This run uses the IHP SG13G2 PDK with a modified .lib file. The gates' delay, capacitance and power values were changed, so the results differ from those of the original IHP SG13G2. The other PDK files (.lef, .gds, wire RC) are unchanged.

### src/rtl/alu_operand_stage.sv
// -----------------------------------------------------------------------------
// alu_operand_stage
//
// Operand-fetch stage directly upstream of the 16-bit ALU. It holds the
// general register file (R0 hardwired to zero) and the carry flag. It reads two
// source operands, optionally substitutes an immediate for operand B, and
// presents a registered bundle to the ALU under a valid/ready handshake.
// Writeback of ALU results and carry is accepted at any time. A same-cycle
// writeback is bypassed into the captured operands.
//
// Ports
//   clk_in, rst_in            rising-edge clock, synchronous active-high reset
//   issue_valid_in/ready_out  upstream handshake (ready = !valid_out || ready_in)
//   rs_a_in, rs_b_in          source register addresses
//   imm_in, use_imm_in        immediate and its select for operand B
//   use_carry_in              forward carry flag (1) or zero (0) to carry_out
//   alu_sel_in, rd_in         passed through into the bundle
//   wb_en_in/addr/data        register writeback (writes to R0 are ignored)
//   wb_carry_en_in/carry_in   carry flag writeback
//   valid_out, ready_in       downstream handshake
//   a_out, b_out, carry_out,
//   alu_sel_out, rd_out       registered bundle to the ALU
// -----------------------------------------------------------------------------
module alu_operand_stage #(
  parameter int DATA_W    = 16,
  parameter int REG_COUNT = 8,
  parameter int ADDR_W    = 3
) (
  input  logic              clk_in,
  input  logic              rst_in,
  input  logic              issue_valid_in,
  output logic              issue_ready_out,
  input  logic [ADDR_W-1:0] rs_a_in,
  input  logic [ADDR_W-1:0] rs_b_in,
  input  logic [DATA_W-1:0] imm_in,
  input  logic              use_imm_in,
  input  logic              use_carry_in,
  input  logic [3:0]        alu_sel_in,
  input  logic [ADDR_W-1:0] rd_in,
  input  logic              wb_en_in,
  input  logic [ADDR_W-1:0] wb_addr_in,
  input  logic [DATA_W-1:0] wb_data_in,
  input  logic              wb_carry_en_in,
  input  logic              wb_carry_in,
  output logic              valid_out,
  input  logic              ready_in,
  output logic [DATA_W-1:0] a_out,
  output logic [DATA_W-1:0] b_out,
  output logic              carry_out,
  output logic [3:0]        alu_sel_out,
  output logic [ADDR_W-1:0] rd_out
);

  logic [DATA_W-1:0] regs [REG_COUNT];
  logic              carry_flag;

  // Sources of the bundle currently held, kept so a stalled bundle can be
  // refreshed by writebacks that land while the ALU is not consuming.
  logic [ADDR_W-1:0] held_rs_a;
  logic [ADDR_W-1:0] held_rs_b;
  logic              held_use_imm;
  logic              held_use_carry;

  logic              wb_reg_hit;   // a real (non-R0) register write this cycle
  logic              capture;
  logic              stall;
  logic [DATA_W-1:0] fetch_a;
  logic [DATA_W-1:0] fetch_b;
  logic              fetch_carry;

  assign wb_reg_hit      = wb_en_in && (wb_addr_in != '0);
  assign issue_ready_out = !valid_out || ready_in;
  assign capture         = issue_valid_in && issue_ready_out;
  assign stall           = valid_out && !ready_in;

  // Operand fetch with writeback bypass; R0 always reads zero.
  // NOTE: every signal assigned in always_comb gets a default first so no
  // path can leave it unassigned and infer a latch.
  always_comb begin
    fetch_a     = '0;
    fetch_b     = imm_in;
    fetch_carry = 1'b0;

    if (rs_a_in != '0) begin
      fetch_a = (wb_reg_hit && wb_addr_in == rs_a_in) ? wb_data_in : regs[rs_a_in];
    end

    if (!use_imm_in) begin
      if (rs_b_in == '0) begin
        fetch_b = '0;
      end else begin
        fetch_b = (wb_reg_hit && wb_addr_in == rs_b_in) ? wb_data_in : regs[rs_b_in];
      end
    end

    if (use_carry_in) begin
      fetch_carry = wb_carry_en_in ? wb_carry_in : carry_flag;
    end
  end

  // Register file and carry flag.
  // NOTE: the register file is a handful of flops, not a RAM macro, so it
  // can and must be cleared by reset; a RAM-inferred array could not be.
  always_ff @(posedge clk_in) begin
    if (rst_in) begin
      for (int i = 0; i < REG_COUNT; i++) begin
        regs[i] <= '0;
      end
      carry_flag <= 1'b0;
    end else begin
      // NOTE: sequential state uses non-blocking assignments so every flop
      // samples pre-edge values regardless of statement order.
      if (wb_reg_hit) begin
        regs[wb_addr_in] <= wb_data_in;
      end
      if (wb_carry_en_in) begin
        carry_flag <= wb_carry_in;
      end
    end
  end

  // Output bundle and held sources.
  always_ff @(posedge clk_in) begin
    if (rst_in) begin
      valid_out      <= 1'b0;
      a_out          <= '0;
      b_out          <= '0;
      carry_out      <= 1'b0;
      alu_sel_out    <= '0;
      rd_out         <= '0;
      held_rs_a      <= '0;
      held_rs_b      <= '0;
      held_use_imm   <= 1'b0;
      held_use_carry <= 1'b0;
    end else if (capture) begin
      valid_out      <= 1'b1;
      a_out          <= fetch_a;
      b_out          <= fetch_b;
      carry_out      <= fetch_carry;
      alu_sel_out    <= alu_sel_in;
      rd_out         <= rd_in;
      held_rs_a      <= rs_a_in;
      held_rs_b      <= rs_b_in;
      held_use_imm   <= use_imm_in;
      held_use_carry <= use_carry_in;
    end else if (stall) begin
      // Keep the stalled bundle coherent with the register file so the ALU
      // never consumes an operand that was overwritten while it waited.
      if (wb_reg_hit && wb_addr_in == held_rs_a) begin
        a_out <= wb_data_in;
      end
      if (!held_use_imm && wb_reg_hit && wb_addr_in == held_rs_b) begin
        b_out <= wb_data_in;
      end
      if (held_use_carry && wb_carry_en_in) begin
        carry_out <= wb_carry_in;
      end
    end else if (ready_in) begin
      // Consumed with nothing new: drop valid, data outputs hold.
      valid_out <= 1'b0;
    end
  end

endmodule

### config.mk
export PLATFORM = ihp-sg13g2
export DESIGN_NAME = alu_operand_stage
export DESIGN_NICKNAME = d
export VERILOG_FILES = /design/src/rtl/alu_operand_stage.sv
export SDC_FILE = /design/constraint.sdc
export NUM_CORES = 1
export LEC_CHECK = 0
export BUFFER_PORTS_ARGS = -buffer_cell sg13g2_buf_2
export CORE_ASPECT_RATIO = 0.6
export CORE_MARGIN = 25
export CORE_UTILIZATION = 50
export DETAILED_ROUTE_END_ITERATION = 16
export GPL_ROUTABILITY_DRIVEN = 0
export LIB_FILES = /design/modified/sg13g2_stdcell_typ_1p20V_25C.lib
export PLACE_DENSITY = 0.78
export SLEW_MARGIN = 20
export SYNTH_ARGS = -nofsm -noshare
export SYNTH_HDL_FRONTEND = slang
export SYNTH_SLANG_ARGS = --single-unit
### constraint.sdc
create_clock -name clk_in -period 3.7 [get_ports clk_in]
set_input_delay 0.185 -clock clk_in [delete_from_list [all_inputs] [get_ports clk_in]]
set_output_delay 0.185 -clock clk_in [all_outputs]
set_load 0.02 [all_outputs]
### ihp-sg13g2_excerpts/config.mk
# Some lines of ihp-sg13g2/config.mk
# The design's config.mk overrides what is set with ?=.
export DONT_USE_CELLS += \
sg13g2_lgcp_1 \
sg13g2_sighold \
sg13g2_slgcp_1 \
sg13g2_dfrbp_2
export CORE_MARGIN ?= 17.5
export PLACE_DENSITY ?= 0.65
export MIN_ROUTING_LAYER    ?= Metal2
export MAX_ROUTING_LAYER    ?= Metal5
### ihp-sg13g2_excerpts/tech.lef
# Some lines of ihp-sg13g2/lef/sg13g2_tech.lef
LAYER Metal2
  TYPE ROUTING ;
  DIRECTION VERTICAL ;
  PITCH 0.48 ;
  WIDTH 0.20 ;
END Metal2
LAYER Metal3
  TYPE ROUTING ;
  DIRECTION HORIZONTAL ;
  PITCH 0.42 ;
  WIDTH 0.20 ;
END Metal3
LAYER Metal4
  TYPE ROUTING ;
  DIRECTION VERTICAL ;
  PITCH 0.48 ;
  WIDTH 0.20 ;
END Metal4
LAYER Metal5
  TYPE ROUTING ;
  DIRECTION HORIZONTAL ;
  PITCH 0.42 ;
  WIDTH 0.20 ;
END Metal5
# Some lines of ihp-sg13g2/lef/sg13g2_stdcell.lef
SITE CoreSite
  CLASS CORE ;
  SIZE 0.48 BY 3.78 ;
END CoreSite
### ihp-sg13g2_excerpts/setRC.tcl
# Some lines of ihp-sg13g2/setRC.tcl
# Resistance in kohm and capacitance in pF, per um of wire. Final timing uses extracted values instead.
set_layer_rc -layer Metal2 -resistance 2.53519E-03 -capacitance 1.69121E-04
set_layer_rc -layer Metal3 -resistance 1.54329E-03 -capacitance 1.82832E-04
set_layer_rc -layer Metal4 -resistance 6.31424E-04 -capacitance 1.66454E-04
set_layer_rc -layer Metal5 -resistance 6.84051E-04 -capacitance 8.57431E-05
set_wire_rc -signal -resistance 2.07259E-03 -capacitance 1.73072E-04
set_wire_rc -clock -resistance 2.48603E-03 -capacitance 1.44812E-04
### ihp-sg13g2_excerpts/modified/cells.lib
/* modified .lib: these are not the original PDK's values */
/* An excerpt, not the whole library; the values are the modified ones that the flow read. Cells:
   for some kinds of gate, the type with the most total area after synthesis of run 1. It also
   covers part of the worst setup path after layout of run 1. Delay tables are given for some arcs
   of that path, cut to the rows and columns near its slews and loads. Where several tables fit an
   arc's edges, the slowest sets its delay; tables that set no delay on this path are left out. The
   other tables are samples, cut to their first index points. Everything else is left out. */
/* /design/modified/sg13g2_stdcell_typ_1p20V_25C.lib (modified) */
library (sg13g2_stdcell_typ_1p20V_25C) {
  delay_model : table_lookup;
  capacitive_load_unit (1,pf);
  leakage_power_unit : "1pW";
  time_unit : "1ns";
  voltage_unit : "1V";
  nom_voltage : 1.2;
  power_lut_template (POWER_7x7ds1) {
    variable_1 : input_transition_time;
    variable_2 : total_output_net_capacitance;
  }
  lu_table_template (TIMING_DELAY_7x7ds1) {
    variable_1 : input_net_transition;
    variable_2 : total_output_net_capacitance;
  }
  power_lut_template (passive_POWER_7x1ds1) {
    variable_1 : input_transition_time;
  }
  cell (sg13g2_a21o_1) {
    area : 12.7008;
    pin (X) {
      direction : "output";
      function : "((A1*A2)+B1)";
      max_capacitance : 0.3;
      timing () {
        related_pin : "B1";
        timing_sense : positive_unate;
        timing_type : combinational;
        when : "(A1 * !A2)";
        cell_rise (TIMING_DELAY_7x7ds1) {
          index_1 ("0.174, 0.3294");
          index_2 ("0.001, 0.0234");
          values ( \
            "0.196924, 0.324655", \
            "0.250892, 0.387278" \
          );
        }
      }
    }
    pin (A1) {
      direction : "input";
      capacitance : 0.00252735;
      rise_capacitance : 0.00252028;
      fall_capacitance : 0.00253443;
    }
    pin (A2) {
      direction : "input";
      capacitance : 0.00261083;
      rise_capacitance : 0.00265179;
      fall_capacitance : 0.00256985;
    }
    pin (B1) {
      direction : "input";
      capacitance : 0.00244742;
      rise_capacitance : 0.00250724;
      fall_capacitance : 0.0023876;
    }
  }
  cell (sg13g2_a221oi_1) {
    area : 14.5152;
    cell_leakage_power : 134.178;
    pin (Y) {
      direction : "output";
      function : "!((A1*A2)+(B1*B2)+C1)";
      max_capacitance : 0.3;
    }
    pin (A1) {
      direction : "input";
      capacitance : 0.00275889;
      rise_capacitance : 0.00273536;
      fall_capacitance : 0.00278242;
    }
    pin (A2) {
      direction : "input";
      capacitance : 0.0027923;
      rise_capacitance : 0.00283721;
      fall_capacitance : 0.0027474;
    }
    pin (B1) {
      direction : "input";
      capacitance : 0.00271981;
      rise_capacitance : 0.00271208;
      fall_capacitance : 0.00272755;
    }
    pin (B2) {
      direction : "input";
      capacitance : 0.00280915;
      rise_capacitance : 0.00286928;
      fall_capacitance : 0.00274902;
    }
    pin (C1) {
      direction : "input";
      capacitance : 0.00265599;
      rise_capacitance : 0.00272803;
      fall_capacitance : 0.00258394;
    }
  }
  cell (sg13g2_and3_1) {
    area : 12.7008;
    cell_leakage_power : 111.463;
    pin (X) {
      direction : "output";
      function : "(A*B*C)";
      max_capacitance : 0.3;
      timing () {
        related_pin : "A";
        timing_sense : positive_unate;
        timing_type : combinational;
        cell_rise (TIMING_DELAY_7x7ds1) {
          index_1 ("0.0186, 0.0966");
          index_2 ("0.001, 0.0234, 0.039");
          values ( \
            "0.128558, 0.236676, 0.299544", \
            "0.174031, 0.28288, 0.346159" \
          );
        }
      }
    }
    pin (A) {
      direction : "input";
      capacitance : 0.00245965;
      rise_capacitance : 0.00245274;
      fall_capacitance : 0.00246655;
    }
    pin (B) {
      direction : "input";
      capacitance : 0.00243898;
      rise_capacitance : 0.00247983;
      fall_capacitance : 0.00239812;
    }
    pin (C) {
      direction : "input";
      capacitance : 0.00244681;
      rise_capacitance : 0.00249931;
      fall_capacitance : 0.0023943;
    }
  }
  cell (sg13g2_buf_1) {
    area : 7.2576;
    cell_leakage_power : 105.904;
    pin (X) {
      direction : "output";
      function : "A";
      max_capacitance : 0.3;
      timing () {
        related_pin : "A";
        timing_sense : positive_unate;
        timing_type : combinational;
        cell_rise (TIMING_DELAY_7x7ds1) {
          index_1 ("0.0186, 0.0966, 0.174, 0.3294");
          index_2 ("0.001, 0.0234, 0.039, 0.0648");
          values ( \
            "0.056162, 0.130306, 0.179547, 0.260825", \
            "0.093761, 0.168628, 0.217949, 0.2991", \
            "0.11728, 0.19298, 0.242208, 0.323495", \
            "0.150186, 0.229056, 0.27819, 0.359111" \
          );
        }
      }
    }
    pin (A) {
      direction : "input";
      capacitance : 0.00203705;
      rise_capacitance : 0.00206346;
      fall_capacitance : 0.00201065;
    }
  }
  cell (sg13g2_dfrbpq_1) {
    area : 48.9888;
    cell_leakage_power : 852.562;
    pin (Q) {
      direction : "output";
      function : "IQ";
      max_capacitance : 0.3;
      timing () {
        related_pin : "CLK";
        timing_sense : non_unate;
        timing_type : rising_edge;
        cell_rise (TIMING_DELAY_7x7ds1) {
          index_1 ("0.0186, 0.0966");
          index_2 ("0.001, 0.0234");
          values ( \
            "0.278235, 0.39437", \
            "0.345112, 0.46227" \
          );
        }
      }
    }
    pin (CLK) {
      direction : "input";
      capacitance : 0.0034621;
      rise_capacitance : 0.00371169;
      fall_capacitance : 0.00317091;
      internal_power () {
        rise_power (passive_POWER_7x1ds1) {
          index_1 ("0.0186, 0.0966, 0.174");
          values ( \
            "0.010384, 0.0100209, 0.0100457" \
          );
        }
      }
    }
    pin (D) {
      direction : "input";
      capacitance : 0.00177452;
      rise_capacitance : 0.00176191;
      fall_capacitance : 0.00178715;
    }
    pin (RESET_B) {
      direction : "input";
      capacitance : 0.00635832;
      rise_capacitance : 0.00637074;
      fall_capacitance : 0.00634798;
    }
    ff (IQ,IQN) {
      clear : "RESET_B'";
      clocked_on : "CLK";
      next_state : "D";
    }
  }
  cell (sg13g2_inv_1) {
    area : 5.4432;
    cell_leakage_power : 71.1936;
    pin (Y) {
      direction : "output";
      function : "!(A)";
      max_capacitance : 0.3;
    }
    pin (A) {
      direction : "input";
      capacitance : 0.00352696;
      rise_capacitance : 0.00359062;
      fall_capacitance : 0.00346332;
    }
  }
  cell (sg13g2_inv_2) {
    area : 7.2576;
    pin (Y) {
      direction : "output";
      function : "!(A)";
      max_capacitance : 0.6;
      timing () {
        related_pin : "A";
        timing_sense : negative_unate;
        timing_type : combinational;
        cell_fall (TIMING_DELAY_7x7ds1) {
          index_1 ("0.174, 0.3294");
          index_2 ("0.001, 0.0468");
          values ( \
            "0.0627248, 0.220737", \
            "0.0787419, 0.294739" \
          );
        }
      }
    }
    pin (A) {
      direction : "input";
      capacitance : 0.0069801;
      rise_capacitance : 0.00710497;
      fall_capacitance : 0.00685522;
    }
  }
  cell (sg13g2_mux2_1) {
    area : 18.144;
    cell_leakage_power : 290.68;
    pin (X) {
      direction : "output";
      function : "(!S*A0)+(S*A1)";
      max_capacitance : 0.3;
      timing () {
        related_pin : "A0";
        timing_sense : positive_unate;
        timing_type : combinational;
        cell_rise (TIMING_DELAY_7x7ds1) {
          index_1 ("0.0186, 0.0966");
          index_2 ("0.001, 0.0234, 0.039");
          values ( \
            "0.0777625, 0.147273, 0.190965", \
            "0.112718, 0.182556, 0.226343" \
          );
        }
      }
    }
    pin (A0) {
      direction : "input";
      capacitance : 0.00347569;
      rise_capacitance : 0.00352876;
      fall_capacitance : 0.0034226;
    }
    pin (A1) {
      direction : "input";
      capacitance : 0.00360576;
      rise_capacitance : 0.00365862;
      fall_capacitance : 0.0035529;
    }
    pin (S) {
      direction : "input";
      capacitance : 0.00631289;
      rise_capacitance : 0.00637074;
      fall_capacitance : 0.00625504;
    }
  }
  cell (sg13g2_nand2_1) {
    area : 7.2576;
    pin (Y) {
      direction : "output";
      function : "!(A*B)";
      max_capacitance : 0.3;
      timing () {
        related_pin : "B";
        timing_sense : negative_unate;
        timing_type : combinational;
        cell_rise (TIMING_DELAY_7x7ds1) {
          index_1 ("0.0966, 0.174, 0.3294, 0.6408");
          index_2 ("0.001, 0.0234, 0.039");
          values ( \
            "0.0919364, 0.234912, 0.313303", \
            "0.116051, 0.295856, 0.382717", \
            "0.147931, 0.391338, 0.499845", \
            "0.187011, 0.530541, 0.676364" \
          );
        }
      }
    }
    pin (A) {
      direction : "input";
      capacitance : 0.00375171;
      rise_capacitance : 0.00380593;
      fall_capacitance : 0.00369749;
    }
    pin (B) {
      direction : "input";
      capacitance : 0.00387156;
      rise_capacitance : 0.00402484;
      fall_capacitance : 0.00371826;
    }
  }
  cell (sg13g2_nand2b_1) {
    area : 9.072;
    cell_leakage_power : 133.763;
    pin (Y) {
      direction : "output";
      function : "!(!A_N*B)";
      max_capacitance : 0.3;
      internal_power () {
        related_pin : "B";
        rise_power (POWER_7x7ds1) {
          index_1 ("0.0186, 0.0966, 0.174");
          index_2 ("0.001, 0.0234, 0.039");
          values ( \
            "0.00158892, 0.001708, 0.00168763", \
            "0.00147641, 0.00160542, 0.00162421", \
            "0.00157782, 0.00155849, 0.00158696" \
          );
        }
      }
    }
    pin (A_N) {
      direction : "input";
      capacitance : 0.00291483;
      rise_capacitance : 0.00295373;
      fall_capacitance : 0.00287594;
    }
    pin (B) {
      direction : "input";
      capacitance : 0.00393298;
      rise_capacitance : 0.00408682;
      fall_capacitance : 0.00377915;
    }
  }
  cell (sg13g2_nor2_1) {
    area : 7.2576;
    cell_leakage_power : 79.6066;
    pin (Y) {
      direction : "output";
      function : "!(A+B)";
      max_capacitance : 0.3;
    }
    pin (A) {
      direction : "input";
      capacitance : 0.00377044;
      rise_capacitance : 0.0037351;
      fall_capacitance : 0.00380578;
    }
    pin (B) {
      direction : "input";
      capacitance : 0.00361963;
      rise_capacitance : 0.00371103;
      fall_capacitance : 0.00352822;
    }
  }
  cell (sg13g2_nor4_1) {
    area : 10.8864;
    pin (Y) {
      direction : "output";
      function : "!(A+B+C+D)";
      max_capacitance : 0.3;
      timing () {
        related_pin : "D";
        timing_sense : negative_unate;
        timing_type : combinational;
        cell_rise (TIMING_DELAY_7x7ds1) {
          index_1 ("0.0186, 0.0966, 0.174");
          index_2 ("0.001, 0.0234");
          values ( \
            "0.121893, 0.58257", \
            "0.163716, 0.626134", \
            "0.1962, 0.672478" \
          );
        }
      }
    }
    pin (A) {
      direction : "input";
      capacitance : 0.00370357;
      rise_capacitance : 0.00366098;
      fall_capacitance : 0.00374615;
    }
    pin (B) {
      direction : "input";
      capacitance : 0.00372372;
      rise_capacitance : 0.0037124;
      fall_capacitance : 0.00373503;
    }
    pin (C) {
      direction : "input";
      capacitance : 0.00368569;
      rise_capacitance : 0.00370285;
      fall_capacitance : 0.00366852;
    }
    pin (D) {
      direction : "input";
      capacitance : 0.00351241;
      rise_capacitance : 0.00362633;
      fall_capacitance : 0.00339851;
    }
  }
  cell (sg13g2_o21ai_1) {
    area : 9.072;
    cell_leakage_power : 202.624;
    pin (Y) {
      direction : "output";
      function : "!((A1+A2)*B1)";
      max_capacitance : 0.3;
      timing () {
        related_pin : "A1";
        timing_sense : negative_unate;
        timing_type : combinational;
        cell_rise (TIMING_DELAY_7x7ds1) {
          index_1 ("0.0186, 0.0966, 0.174");
          index_2 ("0.001, 0.0234, 0.039");
          values ( \
            "0.0922413, 0.308605, 0.456758", \
            "0.131581, 0.353324, 0.501867", \
            "0.15716, 0.391596, 0.540683" \
          );
        }
      }
      internal_power () {
        related_pin : "B1";
        rise_power (POWER_7x7ds1) {
          index_1 ("0.0186, 0.0966, 0.174");
          index_2 ("0.001, 0.0234");
          values ( \
            "0.00115651, 0.00150723", \
            "0.00105178, 0.00134604", \
            "0.00115304, 0.00124726" \
          );
        }
      }
    }
    pin (A1) {
      direction : "input";
      capacitance : 0.00377614;
      rise_capacitance : 0.00387988;
      fall_capacitance : 0.00367239;
    }
    pin (A2) {
      direction : "input";
      capacitance : 0.00374147;
      rise_capacitance : 0.00395084;
      fall_capacitance : 0.0035321;
    }
    pin (B1) {
      direction : "input";
      capacitance : 0.00359479;
      rise_capacitance : 0.00369557;
      fall_capacitance : 0.003494;
    }
  }
  cell (sg13g2_or3_1) {
    area : 12.7008;
    cell_leakage_power : 158.5;
    pin (X) {
      direction : "output";
      function : "(A+B+C)";
      max_capacitance : 0.3;
      timing () {
        related_pin : "A";
        timing_sense : positive_unate;
        timing_type : combinational;
        cell_rise (TIMING_DELAY_7x7ds1) {
          index_1 ("0.0186, 0.0966, 0.174");
          index_2 ("0.001, 0.0234");
          values ( \
            "0.0981257, 0.200939", \
            "0.160272, 0.263685", \
            "0.202523, 0.307596" \
          );
        }
      }
    }
    pin (A) {
      direction : "input";
      capacitance : 0.00225698;
      rise_capacitance : 0.00226618;
      fall_capacitance : 0.00224778;
    }
    pin (B) {
      direction : "input";
      capacitance : 0.00219904;
      rise_capacitance : 0.00223101;
      fall_capacitance : 0.00216707;
    }
    pin (C) {
      direction : "input";
      capacitance : 0.00209068;
      rise_capacitance : 0.00217447;
      fall_capacitance : 0.0020069;
    }
  }
  cell (sg13g2_tiehi) {
    area : 7.2576;
    cell_leakage_power : 72.002;
    pin (L_HI) {
      direction : "output";
      function : "1";
    }
  }
  cell (sg13g2_xor2_1) {
    area : 14.5152;
    cell_leakage_power : 199.602;
    pin (X) {
      direction : "output";
      function : "(A^B)";
      max_capacitance : 0.3;
      timing () {
        related_pin : "A";
        timing_sense : non_unate;
        timing_type : combinational;
        cell_rise (TIMING_DELAY_7x7ds1) {
          index_1 ("0.0186, 0.0966, 0.174");
          index_2 ("0.001, 0.0234, 0.039");
          values ( \
            "0.0669479, 0.21736, 0.320378", \
            "0.0995671, 0.255094, 0.358447", \
            "0.119529, 0.286858, 0.391076" \
          );
        }
      }
    }
    pin (A) {
      direction : "input";
      capacitance : 0.00505584;
      rise_capacitance : 0.00511601;
      fall_capacitance : 0.00499565;
    }
    pin (B) {
      direction : "input";
      capacitance : 0.00451934;
      rise_capacitance : 0.00459076;
      fall_capacitance : 0.00444792;
    }
  }
}
Results with the modified .lib:
* Yosys cells after proc, flatten, opt, wreduce, memory -nomap -nowiden
Memory sizes are Yosys's and may differ from the RTL's. Index checks and enable logic that the tools add are counted. Widths: inputs -> output; s select.
Cells by class: reductions and logical operators 26, muxes and demuxes 27, equal/unequal tests 5
Operators by type and width (count):
- $mux 16 | 12
- $reduce_or 16->1 | 1
- $mux 1 | 14
- $eq 3x3->1 | 4
- $reduce_bool 2->1 | 5
- $logic_and 1x1->1 | 9
- $reduce_and 2->1 | 4
- $reduce_bool 3->1 | 2
- $logic_not 1->1 | 3
- $logic_not 3->1 | 1
- $mux 3 | 1
- $ne 2x2->1 const B | 1
- $logic_or 1x1->1 | 1
Storage, ports and cells: register bits after elaboration 50, input bits 57, logic and storage cells 70, bits in writable memories 128, memories kept 1, output and inout port bits 42
Memories:
- regs | words 8, bits a word 16, rd ports 2, clocked after Yosys merged registers in 0, wr ports 8, line 54 | logic [DATA_W-1:0] regs [REG_COUNT];

* Logic depth before layout (Yosys ltp)
Gate-level depths: netlist of run 1.
depth after elaboration 7, depth in mapped cells 9, mapped depth without buffers 6

* Least setup slack after synthesis of run 1
Ideal clock, no wire load.
kind reg-to-reg, start point reg valid_out, end point reg b_out[12], clock period less this slack 2170 ps, required time 3475 ps, buffers on the path 0, stages on the path, launching flop included 6, data arrival time 1944 ps, path slack 1530 ps, library setup time 225 ps, path through dfrbpq_1 nand3b_1 nor4_2 a221oi_1 nor4_1 a21o_1
On the way: word-level cells in the longest chain between the ends 5, elaborated cells on any way between the ends 8, those cells by class mux (1); reduce/logical (7)
Ends and longest elaborated chain:
- start: declaration | line 45 | output logic valid_out,
- start signal: assignment | line 125 | valid_out <= 1'b0;
- start signal: assignment | line 136 | valid_out <= 1'b1;
- start signal: assignment | line 160 | valid_out <= 1'b0;
- $logic_not 1->1 | line 72 | assign issue_ready_out = !valid_out || ready_in;
- $logic_or 1x1->1 | line 72
- $logic_and 1x1->1 | line 73 | assign capture = issue_valid_in && issue_ready_out;
- $reduce_bool 2->1 (no line)
- $reduce_and 2->1 (no line)
- end signal: assignment | line 138 | b_out <= fetch_b;
- end signal: assignment | line 153 | b_out <= wb_data_in;
- end: declaration | line 48 | output logic [DATA_W-1:0] b_out,
Parallel ways exist; a longest one is shown, timed or not. A chain may end at the register's enable or synchronous reset.

* Final worst setup path of run 1
Same ends and word-level chain as after synthesis.

* Cells and area after synthesis of run 1, for the excerpt's cell types
Instances and area:
- dfrbpq_1 | count 162, total area 7936.2 um2
- o21ai_1 | count 199, total area 1805.3 um2
- nand2b_1 | count 151, total area 1369.9 um2
- nand2_1 | count 178, total area 1291.9 um2
- mux2_1 | count 67, total area 1215.6 um2
- a221oi_1 | count 53, total area 769.3 um2
- buf_1 | count 105, total area 762.0 um2
- or3_1 | count 20, total area 254.0 um2
- nor2_1 | count 32, total area 232.2 um2
- inv_1 | count 30, total area 163.3 um2
- and3_1 | count 10, total area 127.0 um2
- xor2_1 | count 7, total area 101.6 um2
- a21o_1 | count 5, total area 63.5 um2
- nor4_1 | count 4, total area 43.5 um2
- inv_2 | count 1, total area 7.3 um2
- tiehi | count 1, total area 7.3 um2
- other types (23) | count 163, total area 2100.3 um2
- total | count 1188, total area 18250.3 um2

* Cell delays on the worst setup path of the routed design of run 1
Extracted parasitics: loads include the wires, and delays are computed at the effective capacitance, not at the whole load.
Start of the path: kind reg-to-reg, launch clock arrival 0.4110 ns
Arcs:
- dfrbpq_1 | timing arc CLK -> Q, transitions rise -> rise, input wire delay 0.0000 ns, input slew 0.0318 ns, load capacitance 0.0130 pF, cell delay 0.3519 ns
- nor2b_2 | timing arc B_N -> Y, transitions rise -> rise, input wire delay 0.0001 ns, input slew 0.1096 ns, load capacitance 0.0374 pF, cell delay 0.3910 ns
- inv_2 | timing arc A -> Y, transitions rise -> fall, input wire delay 0.0002 ns, input slew 0.2880 ns, load capacitance 0.0350 pF, cell delay 0.2230 ns
- nand2_1 | timing arc B -> Y, transitions fall -> rise, input wire delay 0.0001 ns, input slew 0.1794 ns, load capacitance 0.0363 pF, cell delay 0.3714 ns
- buf_1 | timing arc A -> X, transitions rise -> rise, input wire delay 0.0002 ns, input slew 0.3106 ns, load capacitance 0.0369 pF, cell delay 0.2667 ns
- buf_1 | timing arc A -> X, transitions rise -> rise, input wire delay 0.0009 ns, input slew 0.1771 ns, load capacitance 0.0304 pF, cell delay 0.2155 ns
- buf_1 | timing arc A -> X, transitions rise -> rise, input wire delay 0.0004 ns, input slew 0.1474 ns, load capacitance 0.0483 pF, cell delay 0.2624 ns
- a21oi_1 | timing arc B1 -> Y, transitions rise -> fall, input wire delay 0.0003 ns, input slew 0.2280 ns, load capacitance 0.0067 pF, cell delay 0.1623 ns
- nor4_1 | timing arc D -> Y, transitions fall -> rise, input wire delay 0.0001 ns, input slew 0.1566 ns, load capacitance 0.0050 pF, cell delay 0.2723 ns
- a21o_1 | timing arc B1 -> X, transitions rise -> rise, input wire delay 0.0000 ns, input slew 0.2785 ns, load capacitance 0.0064 pF, cell delay 0.2655 ns
At the end point: data arrival time 3.1952 ns, required time 3.8762 ns, path slack 0.6809 ns

Results with the modified .lib:
==> impl_metrics.json, run 1 <==
{
  "outcome": "finished with violations",
  "violations": "fanout limit",
  "synth_most_common_cell": "o21ai_1",
  "viasPerCell": 6.22,
  "clockBufferDepth": 3,
  "synth_seq_area_share_pct": 43.5,
  "slew_violations": 0,
  "synth.distinct_cells": 39,
  "switching_share_pct": 21.3,
  "clkTransAtPathRegs_ps": 30,
  "io_buffers": 98,
  "crit_chain": "nor2b_2, inv_2, nand2_1, buf_1, buf_1, buf_1, a21oi_1, nor4_1, a21o_1",
  "dr.first_iter.drc_count": 721,
  "core_area_um2": 35300,
  "ys_ff_latch": 162,
  "die_h_um": 198,
  "metal2_length_um": 22500,
  "ios": 99,
  "synth-main-ff-cell": "dfrbpq_1",
  "numCtsBuffers": 49,
  "cp_max_fo": 8,
  "drv_fanout": 1,
  "cts_tree": "done",
  "critPathKind": "reg -> reg",
  "cts_setup_buffers": 0,
  "power.share.combinational_pct": 9.7,
  "grt_usage_pct": 10.2,
  "root_buffer": "buf_8",
  "fmax_ghz": 0.331,
  "syn2layout_area_growth_pct": 19.1,
  "ctsHoldBuffers": 0,
  "cap_violations": 0,
  "die_w_um": 297,
  "grt_max_degree": 17,
  "rsz0062_at_grt": "false",
  "finalInstanceArea_um2": 21700,
  "synth_top_area_share_pct": 43.5,
  "synthesis.area_um2": 18300,
  "dr_wl_metal4_um": 1620,
  "seqPwrFrac_pct": 51.8,
  "wl_per_cell_um": 30.6,
  "diodes": 0,
  "postLayoutCoreUtil_pct": 61.6,
  "synth_common_cells": "199 x o21ai_1, 178 x nand2_1, 162 x dfrbpq_1",
  "power_switching_uw": 957,
  "rows": 38,
  "cp.required_ps": 3880,
  "drcViolationCount": 0,
  "intPower_mw": 3.54,
  "routed_wl_um": 46600,
  "dp_hpwl_um": 36500,
  "p_leak_nw": 1200,
  "finalSetupViolCount": 0,
  "die_area_um2": 58700,
  "cts.sinks": 162,
  "cts_resized": 0,
  "fin_tns_setup_ps": 0,
  "hold_viol": 0,
  "power_frac_clock_pct": 38.5,
  "worst_pin_slew_ps": 778,
  "vdd_ir_drop_max_uv": 3040,
  "hold_ws_ps": 75.7,
  "num_vias": 9451,
  "worstPathArrival_ps": 3200,
  "fin_worst_skew_ps": 5.35,
  "slew-limit-headroom_pct": 69.0,
  "synth_warnings": 1,
  "clock_latency_ps": 410,
  "first_pass_iters": 5,
  "cts_max_level": 5,
  "worst_setup_path_start_kind": "flop",
  "fin_nets": 1577,
  "layout-drive-gt1-share_pct": 10.9,
  "routed-wl-metal3_um": 22400,
  "start_util_pct": 51.7,
  "hold_path_class": "in -> reg",
  "ant_nets": 0,
  "synthTopCellsByArea": "dfrbpq_1 43%, o21ai_1 9.9%, nand2b_1 7.5%",
  "grt_pass1_wl_um": 69000,
  "path_common_cell": "buf_1",
  "slowest_stage": "nor2b_2",
  "powerDensity_nw_per_um2": 207,
  "synth_top_area_cell": "dfrbpq_1",
  "antenna_found_initial": 0,
  "n_fill_cell": 1860,
  "min_period_ps": 3020,
  "avgSynthCellArea_um2": 15.4,
  "worst_path_largest_cell_delay_ps": 390,
  "crit_path_end_kind": "flop",
  "grt_pass1_vias": 9479,
  "syn-instance-count": 1188,
  "fin_crit_sh_pct": 81.6,
  "placed_cell_area_um2": 20200,
  "tap_cells": 0,
  "grt-ovfl-total": 0
}
## placed cells by master, fill, tap and decap left out, types with 40 or more instances in the layout
master / n
mux2_1: 67
nand2b_1: 151
buf_2: 98
a21oi_1: 40
nand2_1: 178
buf_1: 149
tiehi: 162
a221oi_1: 53
o21ai_1: 199
dfrbpq_1: 162
## flip-flops by register name, summed over array words and instances (netlist names), 3 cells and up
| signal | cells |
|---|---|
| b_out | 16 |
| alu_sel_out | 4 |
| regs | 112 |
| held_rs_b | 3 |
| a_out | 16 |
| held_rs_a | 3 |
| rd_out | 3 |
## worst max-delay path, delay by kind of cell, from the launching register on
kind / cells / cell delay (ps)
AOI/OAI and AO/OA: 2 / 430
buffers and inverters: 4 / 970
DFF: 1 / 350
and+or+nand+nor: 3 / 1030
## worst paths after layout
path / from / slack [ps] / cells past startpoint / endpoint
max: valid_out / 680 / 9 / b_out[12]
min: alu_sel_in[1] / 80 / 3 / alu_sel_out[1]
max reg2reg: valid_out / 680 / 9 / b_out[12]
min reg2reg: alu_sel_out[0] / 590 / 2 / alu_sel_out[0]
## metal layers
layer,vias to the layer above,GRT usage [%],part of all wire (%)
Metal1,4733,-,-
Metal3,332,17.9,48
Metal2,4377,23.2,48
Metal4,9,0.0220,3.5
Metal5,-,0,0.15
## through the flow
stage | std cells | power [mW] | setup slack [ps]
after global placement | 1469 | 2.76 | 991
after detailed placement | 1469 | 2.77 | 842
after global routing | 1520 | 4.61 | 543
final | 1520 | 4.50 | 681
after CTS | 1520 | 4.48 | 816
after floorplan | 1349 | 2.63 | 1530
## cells by family after synthesis
kind of cell | share of synthesized area [%]
AND/OR/NAND/NOR | 22.0
XOR/XNOR | 0.875
AO/OA/AOI/OAI | 17.7
multiplexers | 8.57
buffers and inverters | 7.34
flip-flops | 43.5
other | 0.0398
## final cells by class
type / instances / area [um^2] / share of cell area [%]
Sequential cell: 162 / 7940 / 36.5
Inverter: 31 / 171 / 0.785
Clock buffer: 49 / 1500 / 6.92
Timing Repair Buffer: 247 / 1970 / 9.07
Multi-Input combinational cell: 867 / 8970 / 41.3
Tie cell: 162 / 1180 / 5.41
Clock inverter: 2 / 10.9 / 0.0501
## power by group through the flow
stage          Sequential (mW)  Combinational (mW)  Clock [mW]
3_3_place_gp              2.35               0.410           0
5_1_grt                   2.33               0.466        1.81
6_report                  2.33               0.434        1.73
4_1_cts                   2.33               0.422        1.73
2_1_floorplan             2.36               0.277           0
3_5_place_dp              2.35               0.417           0
No activity file was read; power rests on OpenSTA's default activity.
==> run 2: changes to the inputs <==
--- a/config.mk
+++ b/config.mk
@@ -5,6 +5,7 @@
 export SDC_FILE = /design/constraint.sdc
 export NUM_CORES = 1
 export LEC_CHECK = 0
+export ABC_AREA = 1
 export BUFFER_PORTS_ARGS = -buffer_cell sg13g2_buf_2
 export CORE_ASPECT_RATIO = 0.6
 export CORE_MARGIN = 25
==> constraint.sdc (replaced) <==
create_clock -name clk_in -period 2.8 [get_ports clk_in]
set_input_delay 0.14 -clock clk_in [delete_from_list [all_inputs] [get_ports clk_in]]
set_output_delay 0.14 -clock clk_in [all_outputs]
set_load 0.02 [all_outputs]
Results with the modified .lib:
==> run 2 against run 1 <==
  * The run still ends with fanout limit unresolved
  * First-iteration DRC count is 9.0% higher
  * Power is 32% higher
  * Maximum frequency is 13% higher
  * Critical path type unchanged
  * Area after synthesis is 5.7% lower
  * Utilization is 1.4 points higher
  * Largest cell class is now sequential cells
  * Wire length is 3.9% higher
  * Sequential power is 32% higher
==> impl_metrics.json, run 2 <==
{
  "outcome": "finished with violations",
  "violations": "fanout limit",
  "crit_chain": "nand2_2, nor3_1, nand3_1, nand2_2, buf_2, buf_1, o21ai_1, nor2_1",
  "crit_buf_inv": 2,
  "clock_latency_ps": 410,
  "numCtsBuffers": 49,
  "synth_top_area_share_pct": 46.1,
  "slew-limit-headroom_pct": 79.2,
  "hold_viol": 0,
  "largest-register": "regs",
  "die_w_um": 290,
  "largest_reg_flops": 112,
  "cap_violations": 0,
  "synth_top_area_cell": "dfrbpq_1",
  "routed_wl_um": 48400,
  "vdd_ir_drop_max_uv": 10100,
  "grt-ovfl-total": 0,
  "synth-main-ff-cell": "dfrbpq_1",
  "metal2_length_um": 21100,
  "cts_tree": "done",
  "final_common_cell": "o21ai_1",
  "first_pass_iters": 5,
  "antenna_found_initial": 0,
  "r2r-start": "valid_out",
  "drv_fanout": 1,
  "diodes": 0,
  "slowest_stage": "nand3_1",
  "layout-drive-gt1-share_pct": 12.6,
  "powerDensity_nw_per_um2": 282,
  "avgSynthCellArea_um2": 13.9,
  "dp_hpwl_um": 38400,
  "min_period_ps": 2660,
  "slew_violations": 0,
  "cts.sinks": 162,
  "crit_path_end_kind": "flop",
  "io_buffers": 98,
  "worst_pin_slew_ps": 521,
  "grt_pass1_wl_um": 70800,
  "fin_crit_sh_pct": 95.1,
  "drcViolationCount": 0,
  "synth_common_cells": "279 x o21ai_1, 201 x nand2_1, 162 x dfrbpq_1",
  "critPathKind": "reg -> reg",
  "cts_max_level": 5,
  "synthTopCellsByArea": "dfrbpq_1 46%, o21ai_1 15%, nand2_1 8.5%",
  "grt_usage_pct": 11.1,
  "wl_per_cell_um": 30.3,
  "worstPathArrival_ps": 2800,
  "tap_cells": 0,
  "p_leak_nw": 1120,
  "die_h_um": 194,
  "fmax_ghz": 0.376,
  "core_area_um2": 33400,
  "ios": 99,
  "hold_path_class": "in -> reg",
  "syn2layout_area_growth_pct": 22.4,
  "num_vias": 9881,
  "fin_nets": 1653,
  "fin_tns_setup_ps": 0,
  "ys_ff_latch": 162,
  "grt_max_degree": 17,
  "fin_worst_skew_ps": 7.16,
  "rows": 37,
  "finalSetupViolCount": 0,
  "path_common_cell": "nand2_2",
  "worstHoldStart": "alu_sel_in[3]",
  "cp_top_family": "simple AND/OR/NAND/NOR gates",
  "synth_most_common_cell": "o21ai_1",
  "ant_nets": 0,
  "reg.largest.list": "regs: 112 flops, a_out: 16 flops, b_out: 16 flops",
  "total_power_mw": 5.93,
  "syn-instance-count": 1242,
  "dr.first_iter.drc_count": 786,
  "clockBufferDepth": 3,
  "routed-wl-metal3_um": 23200,
  "dr_wl_metal4_um": 3480,
  "viasPerCell": 6.19,
  "final_cell_mix": "279 x o21ai_1, 200 x nand2_1, 162 x dfrbpq_1, 162 x tiehi, 155 x a21oi_1",
  "synthesis.area_um2": 17200,
  "die_area_um2": 56100,
  "worst_setup_path_start_kind": "flop",
  "clkTransAtPathRegs_ps": 30,
  "start_util_pct": 51.5,
  "startpoint": "valid_out",
  "rsz0062_at_grt": "false",
  "cp.required_ps": 2930,
  "grt_pass1_vias": 9549,
  "worst_path_largest_cell_delay_ps": 380,
  "cp_max_fo": 8,
  "synth_seq_area_share_pct": 46.1,
  "synth.distinct_cells": 27,
  "root_buffer": "buf_8",
  "synth_warnings": 1
}
==> run 2: final timing paths <==
kind / to / slack [ps] / cells past startpoint
setup / recovery: a_out[3] / 140 / 8
hold reg to reg: alu_sel_out[1] / 540 / 2
hold / removal: alu_sel_out[3] / 60 / 3
setup reg to reg: a_out[3] / 140 / 8
==> run 2: kinds of logic (layout without fill, tap and decap cells) <==
group,after synthesis,count (layout),synth area share [%]
and+or+nand+nor,330,330,15.0
xor gates and xnor gates,10,10,0.843
other,1,162,0.0422
AOI/OAI and AO/OA,451,451,24.0
DFF,162,162,46.1
buffers and inverters,253,446,10.3
muxes,35,35,3.69
==> run 2: layer usage <==
layer,up-vias,track usage [%],part of all wire (%)
Metal5,-,0.248,1.2
Metal4,58,0.344,7.2
Metal3,577,19.7,48
Metal2,4501,24.7,44
Metal1,4745,-,-
==> run 2: area by class of cell <==
type                            count  area, um^2
Multi-Input combinational cell    826        7510
Fill cell                        1733       12400
Sequential cell                   162        7940
Tie cell                          162        1180
Timing Repair Buffer              234        2030
Clock inverter                      2        10.9
Inverter                          161         902
Clock buffer                       49        1500
==> run 2: worst min-delay path, delay by kind of cell <==
family | cells | cell delay [ps]
compound gates | 2 | 190
buf+inv | 1 | 70
==> run 2: what timing repair did <==
item / 4_1_cts / 5_1_grt
setup buffers: 0 / 3
endpoints found under the setup margin: 0 / 13
gates resized for setup: 0 / 5
endpoints found under the hold margin: 1 / 0
hold buffers: 1 / 0
==> run 2: stage by stage <==
stage | setup WS, ps | util [%] | area (um^2) | instances | hold WS [ps]
after floorplan | 519 | - | 18400 | 1403 | 387
after global placement | 82.9 | 58.3 | 19500 | 1541 | 385
after detailed placement | 46.9 | 58.3 | 19500 | 1541 | 392
after CTS | 14.9 | 62.9 | 21000 | 1593 | 28.7
after global routing | 1.75 | 63.0 | 21100 | 1596 | 51.0
final | 138 | 63.0 | 21100 | 1596 | 57.5
==> run 2: power breakdown <==
| group | internal, mW | switching [mW] |
|---|---|---|
| clock | 1.44 | 0.841 |
| sequential | 3.04 | 0.0327 |
| combinational | 0.157 | 0.419 |
| total | 4.64 | 1.29 |
==> run 3: changes to the inputs <==
--- a/config.mk
+++ b/config.mk
@@ -5,7 +5,7 @@
 export SDC_FILE = /design/constraint.sdc
 export NUM_CORES = 1
 export LEC_CHECK = 0
-export ABC_AREA = 1
+export ABC_AREA = 0
 export BUFFER_PORTS_ARGS = -buffer_cell sg13g2_buf_2
 export CORE_ASPECT_RATIO = 0.6
 export CORE_MARGIN = 25
Results with the modified .lib:
==> run 3 against run 2 <==
  * The flow still finishes with violations (fanout limit)
  * Wire length down 3.0%
  * Sequential share of layout area fell by 1.4 points
  * Cell count shrank 3.9%
  * First-iteration DRC count down 15%
  * Die area is 4.7% higher
  * Register-to-register slack better by 130 ps
  * Count of clock-buffer cells in the layout is the same
  * Power grew 0.17%
  * Combinational power grew 1%
  * Utilization shrank 1.0 points
==> impl_metrics.json, run 3 (synthesis results as in run 1) <==
{
  "die_w_um": 297,
  "power_frac_clock_pct": 38.4,
  "die_area_um2": 58700,
  "start_util_pct": 51.7,
  "reg.largest.list": "regs: 112 flops, a_out: 16 flops, b_out: 16 flops",
  "wl_per_cell_um": 30.6,
  "hold_viol": 0,
  "power_switching_mw": 1.26,
  "rsz0062_at_grt": "false",
  "io_buffers": 98,
  "ios": 99,
  "ctsHoldBuffers": 0,
  "outcome": "finished with violations",
  "p_leak_nw": 1200,
  "clock_latency_ps": 410,
  "powerDensity_nw_per_um2": 272,
  "fin_nets": 1591,
  "core_area_um2": 35300,
  "grt_pass1_vias": 9550,
  "ff_latch_area_um2": 7940,
  "finalSetupViolCount": 0,
  "dr.first_iter.drc_count": 668,
  "violations": "fanout limit",
  "cts_max_level": 5,
  "final_cell_mix": "199 x o21ai_1, 178 x nand2_1, 162 x dfrbpq_1, 162 x tiehi, 151 x nand2b_1",
  "fin_worst_skew_ps": 5.43,
  "diodes": 0,
  "drv_fanout": 1,
  "syn2layout_area_growth_pct": 19.9,
  "grt_pass1_wl_um": 69500,
  "largest_reg_flops": 112,
  "clkTransAtPathRegs_ps": 30,
  "n_fill_cell": 1840,
  "slowest_stage": "or4_2",
  "grt_usage_pct": 10.2,
  "crit_path_end_kind": "flop",
  "slew-limit-headroom_pct": 76.4,
  "drcViolationCount": 0,
  "die_h_um": 198,
  "cp_top_family": "simple AND/OR/NAND/NOR gates",
  "num_vias": 9600,
  "worst_path_largest_cell_delay_ps": 510,
  "hold_ws_ps": 37.0,
  "first_pass_iters": 5,
  "layout-drive-gt1-share_pct": 11.9,
  "critPathKind": "reg -> reg",
  "crit_buf_inv": 1,
  "pre_cts_slack_ps": -2.22,
  "worst_setup_path_start_kind": "flop",
  "hold_path_class": "in -> reg",
  "cts.sinks": 162,
  "switching_share_pct": 21.2,
  "post_layout_nonfiller_instances": 1534,
  "cap_violations": 0,
  "worst-r2r-cell-count": 6,
  "ant_nets": 0,
  "min_period_ps": 2540,
  "antenna_found_initial": 0,
  "final_common_cell": "o21ai_1",
  "rows": 38,
  "numCtsBuffers": 49,
  "clockBufferDepth": 3,
  "seqPwrFrac_pct": 51.8,
  "fin_crit_sh_pct": 90.6,
  "largest-register": "regs",
  "dp_hpwl_um": 37100,
  "root_buffer": "buf_8",
  "routed_wl_um": 47000,
  "worstPathArrival_ps": 2700,
  "slew_violations": 0,
  "fmax_ghz": 0.394,
  "cts_tree": "done",
  "cp_max_fo": 8,
  "cp.required_ps": 2970,
  "worst_pin_slew_ps": 592,
  "grt-ovfl-total": 0,
  "path_common_cell": "o21ai_1",
  "hold-path-cell-count": 3,
  "vdd_ir_drop_max_uv": 7230,
  "multi_input_area_um2": 8970,
  "viasPerCell": 6.26,
  "crit_chain": "nand3b_1, or4_2, o21ai_1, buf_1, a22oi_1, o21ai_1",
  "tap_cells": 0,
  "power.share.combinational_pct": 9.8,
  "grt_max_degree": 17,
  "setup_ws_ps": 263,
  "placedCellCount": 1479,
  "intPower_mw": 4.68,
  "cp.depth": 6
}
-- run 3: power groups by stage --
stage / sequential [mW] / clock (mW) / combinational (mW)
floorplan: 3.12 / 0 / 0.366
global placement: 3.11 / 0 / 0.548
detailed placement: 3.11 / 0 / 0.559
CTS: 3.08 / 2.28 / 0.564
global route: 3.08 / 2.39 / 0.625
finish: 3.08 / 2.28 / 0.582
-- run 3: final timing paths --
path	to	slack, ps	start
max	b_out[13]	260	valid_out
min	alu_sel_out[2]	40	alu_sel_in[2]
max reg2reg	b_out[13]	260	valid_out
min reg2reg	a_out[8]	580	a_out[8]
-- run 3: tightest hold or removal path, delay by kind of cell --
family	cells	cell delay (ps)
AOI/OAI and AO/OA	1	100
buffers and inverters	1	60
and+or+nand+nor	1	50
-- run 3: stage by stage --
stage	cell area (um^2)	TNS, ps	power (mW)	util, %
global route	21900	0	6.10	62.0
detailed placement	20300	-2.22	3.67	57.6
floorplan	19400	0	3.48	-
global placement	20300	0	3.66	57.6
CTS	21800	0	5.92	61.9
finish	21900	0	5.94	62.0
-- run 3: layer usage --
layer	vias to the layer above	GRT usage (%)	part of all wire (%)	routed length [um]
Metal4	23	0.250	4.3	2030
Metal1	4764	-	-	-
Metal5	-	0.0810	0.44	208
Metal3	383	18.8	50	23500
Metal2	4430	22.0	45	21300
-- run 3: cell type report --
type / count / area share (%)
multi-input combinational: 867 / 41.0
sequential: 162 / 36.3
clock buffer: 49 / 6.87
timing repair buffer: 261 / 9.67
inverter: 31 / 0.779
clock inverter: 2 / 0.0497
tie: 162 / 5.37
-- run 3: what timing repair did --
item | 4_1_cts | 5_1_grt
setup buffers | 0 | 4
endpoints found under the setup margin | 0 | 14
resized for setup | 0 | 1
